<file path="src/rtl/fib_seq_gen.sv">
// Fibonacci-sequence stream source with programmable seeds and term count.
// Emits terms over valid/ready with a last marker, done pulse and sticky overflow.
module fib_seq_gen #(
  parameter int unsigned WIDTH    = 32,
  parameter int unsigned CNT_W    = 16,
  parameter int unsigned SATURATE = 0
) (
  input  logic             clk,
  input  logic             reset_n,
  input  logic             start_i,
  input  logic [WIDTH-1:0] seed0_i,
  input  logic [WIDTH-1:0] seed1_i,
  input  logic [CNT_W-1:0] num_terms_i,
  input  logic             ready_i,
  output logic             valid_o,
  output logic [WIDTH-1:0] seq_o,
  output logic             last_o,
  output logic             busy_o,
  output logic             done_o,
  output logic             ovf_o
);

  typedef enum logic {
    S_IDLE = 1'b0,
    S_RUN  = 1'b1
  } state_t;

  state_t           r_state;
  state_t           w_state_nxt;
  logic [WIDTH-1:0] r_a;
  logic [WIDTH-1:0] r_b;
  logic [WIDTH-1:0] w_a_nxt;
  logic [WIDTH-1:0] w_b_nxt;
  logic [CNT_W-1:0] r_cnt;
  logic [CNT_W-1:0] r_n;
  logic [CNT_W-1:0] w_cnt_nxt;
  logic [CNT_W-1:0] w_n_nxt;
  logic             r_done;
  logic             w_done_nxt;
  logic             r_ovf;
  logic             w_ovf_nxt;
  logic [WIDTH:0]   w_sum_full;
  logic [WIDTH-1:0] w_sum;
  logic             w_run;
  logic             w_last;
  logic             w_fire;

  // Carry-extended sum; clamp to all-ones only in saturating builds
  assign w_sum_full = {1'b0, r_a} + {1'b0, r_b};
  assign w_sum      = ((SATURATE != 0) && w_sum_full[WIDTH]) ? '1 : w_sum_full[WIDTH-1:0];

  assign w_run  = (r_state == S_RUN);
  assign w_last = w_run && (r_cnt == (r_n - CNT_W'(1)));
  assign w_fire = w_run && ready_i;

  // Next-state and datapath update
  always_comb begin
    w_state_nxt = r_state;
    w_a_nxt     = r_a;
    w_b_nxt     = r_b;
    w_cnt_nxt   = r_cnt;
    w_n_nxt     = r_n;
    w_ovf_nxt   = r_ovf;
    w_done_nxt  = 1'b0;
    case (r_state)
      S_IDLE: begin
        if (start_i && (num_terms_i != '0)) begin
          w_state_nxt = S_RUN;
          w_a_nxt     = seed0_i;
          w_b_nxt     = seed1_i;
          w_cnt_nxt   = '0;
          w_n_nxt     = num_terms_i;
          w_ovf_nxt   = 1'b0;
        end
      end
      S_RUN: begin
        if (w_fire) begin
          if (w_last) begin
            w_state_nxt = S_IDLE;
            w_done_nxt  = 1'b1;
          end else begin
            w_a_nxt   = r_b;
            w_b_nxt   = w_sum;
            w_cnt_nxt = r_cnt + CNT_W'(1);
            if (w_sum_full[WIDTH]) begin
              w_ovf_nxt = 1'b1;
            end
          end
        end
      end
      default: w_state_nxt = S_IDLE;
    endcase
  end

  always_ff @(posedge clk or negedge reset_n) begin
    if (!reset_n) begin
      r_state <= S_IDLE;
      r_a     <= '0;
      r_b     <= '0;
      r_cnt   <= '0;
      r_n     <= '0;
      r_done  <= 1'b0;
      r_ovf   <= 1'b0;
    end else begin
      r_state <= w_state_nxt;
      r_a     <= w_a_nxt;
      r_b     <= w_b_nxt;
      r_cnt   <= w_cnt_nxt;
      r_n     <= w_n_nxt;
      r_done  <= w_done_nxt;
      r_ovf   <= w_ovf_nxt;
    end
  end

  // Outputs depend on registers only, never on ready_i
  assign valid_o = w_run;
  assign busy_o  = w_run;
  assign seq_o   = r_a;
  assign last_o  = w_last;
  assign done_o  = r_done;
  assign ovf_o   = r_ovf;

endmodule

</file>
<file path="config.mk">
export PLATFORM = ihp-sg13g2
export DESIGN_NAME = fib_seq_gen
export DESIGN_NICKNAME = d
export VERILOG_FILES = /design/src/rtl/fib_seq_gen.sv
export SDC_FILE = /design/constraint.sdc
export NUM_CORES = 1
export LEC_CHECK = 0
export ABC_AREA = 1
export BUFFER_PORTS_ARGS = -buffer_cell sg13g2_buf_4
export CORE_MARGIN = 20
export CORE_UTILIZATION = 52
export CTS_CLUSTER_DIAMETER = 40
export DETAILED_ROUTE_END_ITERATION = 6
export HOLD_SLACK_MARGIN = 0.1
export PLACE_DENSITY = 0.75
export SLEW_MARGIN = 20
export SYNTH_ARGS = -nofsm -noshare
export SYNTH_HDL_FRONTEND = slang
export SYNTH_SLANG_ARGS = --single-unit
</file>
<file path="constraint.sdc">
create_clock -name clk -period 2.4 [get_ports clk]
set_input_delay 0.12 -clock clk [delete_from_list [all_inputs] [get_ports clk]]
set_output_delay 0.12 -clock clk [all_outputs]
set_load 0.01 [all_outputs]
</file>
==> metrics.cfg, run 1 <==
[clock_tree]
clock-sinks=99
worst_skew_pair.late_latency_ns=0.31
clkSlewWorstSetupHoldPaths_ns=0.03
root_buffer=buf_8
ctsHtreeMaxLevel=4
cts_inserted_buffers=17
clockBufferDepth=2
tritoncts=built

[pwr]
static_leakage_nw=438
vdd_drop_max_mv=10.3
totalPowerFinal_mw=9.49
power_density_nw_per_um2=501

[hold_path]
timing.hold.worst.class=input port to flop
whs_path_depth=5

[drt]
ant_nets=0
via_per_inst=6.14
drt_first_iter_violations=815
wl_per_cell_um=28.0
count_of_unresolved_drc_violations_after_routing=0
first_pass_iteration_count_of_the_detailed_router=5
route.final.wire_length_um=38600
route.vias.total=8483

[timing]
final_period_minus_worst_setup_slack_ns=3.03
finClkSkew_ns=0.0195
rsz0062_at_grt=true
slew_violations=0
finalSetupViolations=82
fin_crit_sh_pct=126
setup_slack_ns=-0.634
relSlewSlack_pct=89.3
timing_worst_slew_pin_value_ns=0.268
clock.fmax_ghz=0.330
hold_viol=0
number_of_max_fanout_violations_in_the_final_report=1

[run_status]
failed_checks=max-fanout violations, negative setup slack
run_status=complete, but fails checks

[critical_path]
startpoint_type=flop
critPathCaptureType=flop
critical_path.max_stage_delay_ns=0.19
worstPathArrival_ns=3.22
critical_path_s_slowest_cell=dfrbpq_2
worst-path-max-fanout=3
worst_r2r_path_depth=37
cp_common_cell=nand2_2
required_ns=2.58
crit_type=flop to flop

[finish]
n_antenna_cell=0
area.growth.synth_to_final_pct=58.9
drive_gt1_share_pct=23.2
final_design_area_no_fill_sq_um=18900
num-nets-final=1452

[grt]
groute.layer.metal3.usage_pct=16.8
gr_ovfl_total=0
use_metal4_pct=2.83
grt_antenna_before_repair=0
first_pass_grt_wire_length_um=54800
grt-busiest-layer=Metal2
grt_pass1_vias=8069
metal2_usage_pct=35.1
grt.total_usage_pct=13.0
grt_max_degree=17

[logic_synthesis]
syn-instance-count=904
postSynthRegisterBits=99
synth.most_common_cell=nand2_1
synth_top_area_share_pct=40.7
synth_common_cells=nand2_1, inv_1, o21ai_1
yosysTopAreaCell=dfrbpq_1
synth.yosys.warnings=1
synth_flop_cell=dfrbpq_1
post_synth.cell_area_avg_sq_um=13.2
net_count_after_synthesis=988
netlist_top_cells_area=dfrbpq_1, nand2_1, o21ai_1
syn_area_sq_um=11900
synth_seq_area_share_pct=40.7
yosysUniqueCellTypes=30

[die]
tap_cells=0
chipWidth_um=191
initial_core_util_pct=53.6
die-area_sq_um=36600
top_level_ports=121
die_y_um=191
fp-row-count=39
fp.coreArea_sq_um=22200

[flow_run]
maxCapViolations=0

[place]
detailedPlacementHpwl_um=19600
place_congestion=0.528
placed_area_sq_um=14400
number_of_port_buffers=120

## registers in the layout (all words and copies together), names as in the netlist
| name | flops |
|---|---|
| done_o | 1 |
| r_b | 32 |
| r_cnt | 16 |
| ovf_o | 1 |
| r_n | 16 |
| seq_o | 32 |
| busy_o | 1 |
## cell type report
class	instances	area [sq um]
Clock inverter	13	70.8
Sequential cell	99	4860
Timing Repair Buffer	481	6360
Fill cell	662	3300
Inverter	140	795
Multi-Input combinational cell	629	6070
Clock buffer	19	764
## metal layers
metal,vias to the layer above,routed length [um]
Metal1,3895,-
Metal2,3856,19100
Metal3,701,14100
Metal4,31,5220
Metal5,-,116
## power by group
group | switching (mW) | total, mW | internal, mW
Combinational | 2.48 | 4.58 | 2.10
Sequential | 0.307 | 3.33 | 3.02
Clock | 0.547 | 1.57 | 1.03
## timing repair
item | 4_1_cts | 5_1_grt
setup buffers | 149 | 35
endpoints found under the hold margin | 77 | 0
pin swaps | 20 | 31
endpoints found under the setup margin | 78 | 84
hold buffers | 76 | 0
gates resized for setup | 104 | 81
## cell usage in the layout (no fill, tap or decap), types with 13 or more instances in the layout
cell           instances
buf_1                230
nand2_1              143
inv_1                141
buf_4                120
o21ai_1              106
dfrbpq_1              94
dlygate4sd3_1         76
nor2_1                69
nand2_2               67
a21oi_1               64
xnor2_1               41
buf_16                40
nand3_1               24
buf_8                 24
nor2_2                20
a21oi_2               15
mux2_1                14
nand2b_1              13
## worst max-delay path: cells and delay by family, from the launching register on
kind | cells | cell delay [ns]
AND/OR/NAND/NOR | 36 | 2.57
flip-flops | 1 | 0.19
AO/OA/AOI/OAI | 1 | 0.16
## through the flow
stage	hold WS, ns	setup slack [ns]	TNS [ns]	utilization, %	cells
2_1_floorplan	0.217	0.00728	0	-	904
3_3_place_gp	0.289	-0.0568	-0.174	64.7	1126
3_5_place_dp	0.292	-0.147	-3.48	64.7	1126
4_1_cts	0.102	-0.168	-4.91	82.8	1377
5_1_grt	0.0976	-0.877	-56.24	85.2	1381
6_report	0.123	-0.634	-38.40	85.2	1381
## worst paths after layout
kind	from	slack, ns	endpoint
max in group asynchronous	reset_n	1.23	r_b[14]$_DFFE_PN0P_
min reg2reg	r_b[30]$_DFFE_PN0P_	0.32	r_b[30]$_DFFE_PN0P_
max	seq_o[0]$_DFFE_PN0P_	-0.63	ovf_o$_DFFE_PN0P_
min in group asynchronous	reset_n	0.39	r_n[4]$_DFFE_PN0P_
max reg2reg	seq_o[0]$_DFFE_PN0P_	-0.63	ovf_o$_DFFE_PN0P_
min	seed1_i[5]	0.12	r_b[5]$_DFFE_PN0P_
## cell families after synthesis
group	after synthesis	share of synthesized area [%]
AOI/OAI and AO/OA	198	15.5
buffers and inverters	176	10.3
and+or+nand+nor	372	25.8
xor gates and xnor gates	45	5.49
DFF	99	40.7
muxes	14	2.13
(Power assumes the default switching activity.)
==> inputs of run 2 (changes only) <==
--- a/config.mk
+++ b/config.mk
@@ -11,8 +11,10 @@
 export CORE_UTILIZATION = 52
 export CTS_CLUSTER_DIAMETER = 40
 export DETAILED_ROUTE_END_ITERATION = 6
+export GPL_TIMING_DRIVEN = 0
 export HOLD_SLACK_MARGIN = 0.1
-export PLACE_DENSITY = 0.75
+export PLACE_DENSITY = 0.78
+export SKIP_CTS_REPAIR_TIMING = 1
 export SLEW_MARGIN = 20
 export SYNTH_ARGS = -nofsm -noshare
 export SYNTH_HDL_FRONTEND = slang
==> metrics.cfg, run 2 (synthesis gave the netlist of run 1 again) <==
[run_status]
run_status=complete, but fails checks
failed_checks=max-fanout violations, negative setup slack

[timing]
finalSetupViolations=82  ; unchanged
relSlewSlack_pct=89.5  ; +0.22 points
final_period_minus_worst_setup_slack_ns=3.01  ; -0.0210 ns
finClkSkew_ns=0.0100  ; -0.00947 ns
slew_violations=0  ; unchanged
hold_viol=0  ; unchanged
number_of_max_fanout_violations_in_the_final_report=1  ; unchanged
timing_worst_slew_pin_value_ns=0.263  ; -0.00542 ns
setup_slack_ns=-0.613  ; +0.0210 ns
rsz0062_at_grt=true
clock.fmax_ghz=0.332  ; +0.70%
fin_crit_sh_pct=126  ; -0.88 points

[drt]
first_pass_iteration_count_of_the_detailed_router=5  ; unchanged
ant_nets=0  ; unchanged
routed-wl-metal3_um=13400  ; -5.0%
count_of_unresolved_drc_violations_after_routing=0  ; unchanged
drt_first_iter_violations=642  ; -21%
route.top_layer_used=Metal4
wl_metal4_um=2610  ; -50%
wl_per_cell_um=27.0  ; -3.4%
via_per_inst=5.96  ; -3.0%
drt-metal2-wl_um=16700  ; -13%
route.vias.total=7215  ; -15%
route.final.wire_length_um=32700  ; -15%

[die]
die-area_sq_um=36600  ; unchanged
tap_cells=0  ; unchanged
fp.coreArea_sq_um=22200  ; unchanged
die_y_um=191  ; unchanged
top_level_ports=121  ; unchanged
fp-row-count=39  ; unchanged
chipWidth_um=191  ; unchanged
initial_core_util_pct=53.6  ; unchanged

[finish]
n_antenna_cell=0  ; unchanged
area.growth.synth_to_final_pct=43.1
finalNonFillerCells=1211  ; -12%
layout.cells.most_common_list=nand2_1, inv_1, buf_4, o21ai_1, dfrbpq_1
drive_gt1_share_pct=21.8  ; -1.4 points
mostFrequentLayoutCell=nand2_1
num-nets-final=1282  ; -12%

[clock_tree]
clockBufferDepth=2  ; unchanged
cts_inserted_buffers=17  ; unchanged
worst_skew_pair.late_latency_ns=0.31  ; about the same
tritoncts=built
clock-sinks=99  ; unchanged
clkSlewWorstSetupHoldPaths_ns=0.03  ; about the same
ctsHtreeMaxLevel=4  ; unchanged
root_buffer=buf_8

[grt]
grt_pass1_vias=6427  ; -20%
grt_antenna_before_repair=0  ; unchanged
first_pass_grt_wire_length_um=41600  ; -24%
gr_ovfl_total=0  ; unchanged
grt_max_degree=17  ; unchanged
grt.total_usage_pct=9.99  ; -3.0 points

[hold_path]
whs_path_depth=5  ; unchanged
whs_endpoint=r_b[6]$_DFFE_PN0P_
timing.hold.worst.class=input port to flop
hold_path_origin=seed1_i[6]

[pwr]
vdd_drop_max_mv=14.2  ; +38%
power_frac_clock_pct=19.1  ; +2.5 points
swShare_pct=32.2  ; -2.9 points
power_density_nw_per_um2=479  ; -4.5%
switching_power_mw=2.63  ; -21%
cell_internal_pwr_mw=5.53  ; -10%
totalPowerFinal_mw=8.16  ; -14%
combinationalPowerShare_pct=40.4  ; -7.9 points
static_leakage_nw=499  ; +14%
share_seq_of_total_power_pct=40.5  ; +5.4 points

[critical_path]
rr_endpoint=seq_o[13]$_DFFE_PN0P_
required_ns=2.57  ; about the same
critical_path_s_slowest_cell=dfrbpq_1
r2r_startpoint=r_n[0]$_DFFE_PN0P_
cp_common_cell=inv_2
critical_path.max_stage_delay_ns=0.22  ; +0.03 ns
worst-path-max-fanout=8  ; +5
critPathCaptureType=flop
worst_r2r_path_depth=37  ; unchanged
reg2reg_slack_ns=-0.61  ; +0.02 ns
crit_type=flop to flop
startpoint_type=flop
worstPathArrival_ns=3.18  ; -0.04 ns

[flow_run]
maxCapViolations=0  ; unchanged

[place]
place_congestion=0.531  ; +0.57%
number_of_port_buffers=120  ; unchanged
detailedPlacementHpwl_um=21600  ; +10%
dpl.cell_count=1077  ; -4.4%

==> run 2: changes by cell type in the layout (fill, tap and decap cells not counted), sizes merged <==
cell	delta
buf	-154
dlygate4sd3	-16
==> run 2: power by group through the flow <==
| stage | clock [mW] | sequential (mW) | combinational, mW |
|---|---|---|---|
| 5_1_grt | 1.64 | 3.35 | 3.63 |
| 3_5_place_dp | 0 | 3.31 | 2.80 |
| 3_3_place_gp | 0 | 3.30 | 2.73 |
| 4_1_cts | 1.57 | 3.29 | 2.83 |
| 6_report | 1.56 | 3.30 | 3.29 |
| 2_1_floorplan | 0 | 3.28 | 2.04 |
==> run 2: how the worst max path moves through the flow <==
stage	from	end	slack, ns	cells past startpoint
detailed placement	r_n[0]$_DFFE_PN0P_	r_cnt[7]$_DFFE_PN0P_	-1.20	37
CTS	r_n[0]$_DFFE_PN0P_	r_cnt[8]$_DFFE_PN0P_	-1.25	37
global route	r_n[0]$_DFFE_PN0P_	seq_o[13]$_DFFE_PN0P_	-0.90	37
global placement	r_b[0]$_DFFE_PN0P_	ovf_o$_DFFE_PN0P_	-0.36	37
finish	r_n[0]$_DFFE_PN0P_	seq_o[13]$_DFFE_PN0P_	-0.61	37
floorplan	r_n[1]$_DFFE_PN0P_	r_cnt[6]$_DFFE_PN0P_	0.007	33
==> run 2: metal layers <==
layer,global-route usage [%],up-vias
Metal1,-,3563
Metal2,24.1,3286
Metal3,16.6,366
Metal4,0.111,0
Metal5,0,-
==> run 2: stage by stage <==
stage / setup TNS, ns / instance area, sq um / setup WS [ns] / utilization [%] / hold slack [ns]
floorplan: 0 / 11900 / 0.00728 / - / 0.217
global placement: -16.41 / 13700 / -0.361 / 61.4 / 0.287
detailed placement: -76.74 / 14000 / -1.20 / 63.2 / 0.285
CTS: -80.59 / 14900 / -1.25 / 66.9 / -0.0116
global route: -66.15 / 17000 / -0.898 / 76.7 / 0.0822
finish: -44.79 / 17000 / -0.613 / 76.7 / 0.0761
==> run 2: area by class of cell <==
class / instances / area [sq um]
flip-flops and latches: 99 / 4860
repair buffers: 275 / 4020
inverters: 140 / 782
fillers: 901 / 5180
clock buffers: 19 / 764
multi-input cells: 629 / 5910
plain buffers: 36 / 633
clock inverters: 13 / 70.8
==> run 2: critical path: cells and delay by family (launching register included) <==
family	cells	cell delay, ns
AO/OA/AOI/OAI	1	0.10
buffers and inverters	20	1.22
flip-flops	1	0.22
AND/OR/NAND/NOR	16	1.32
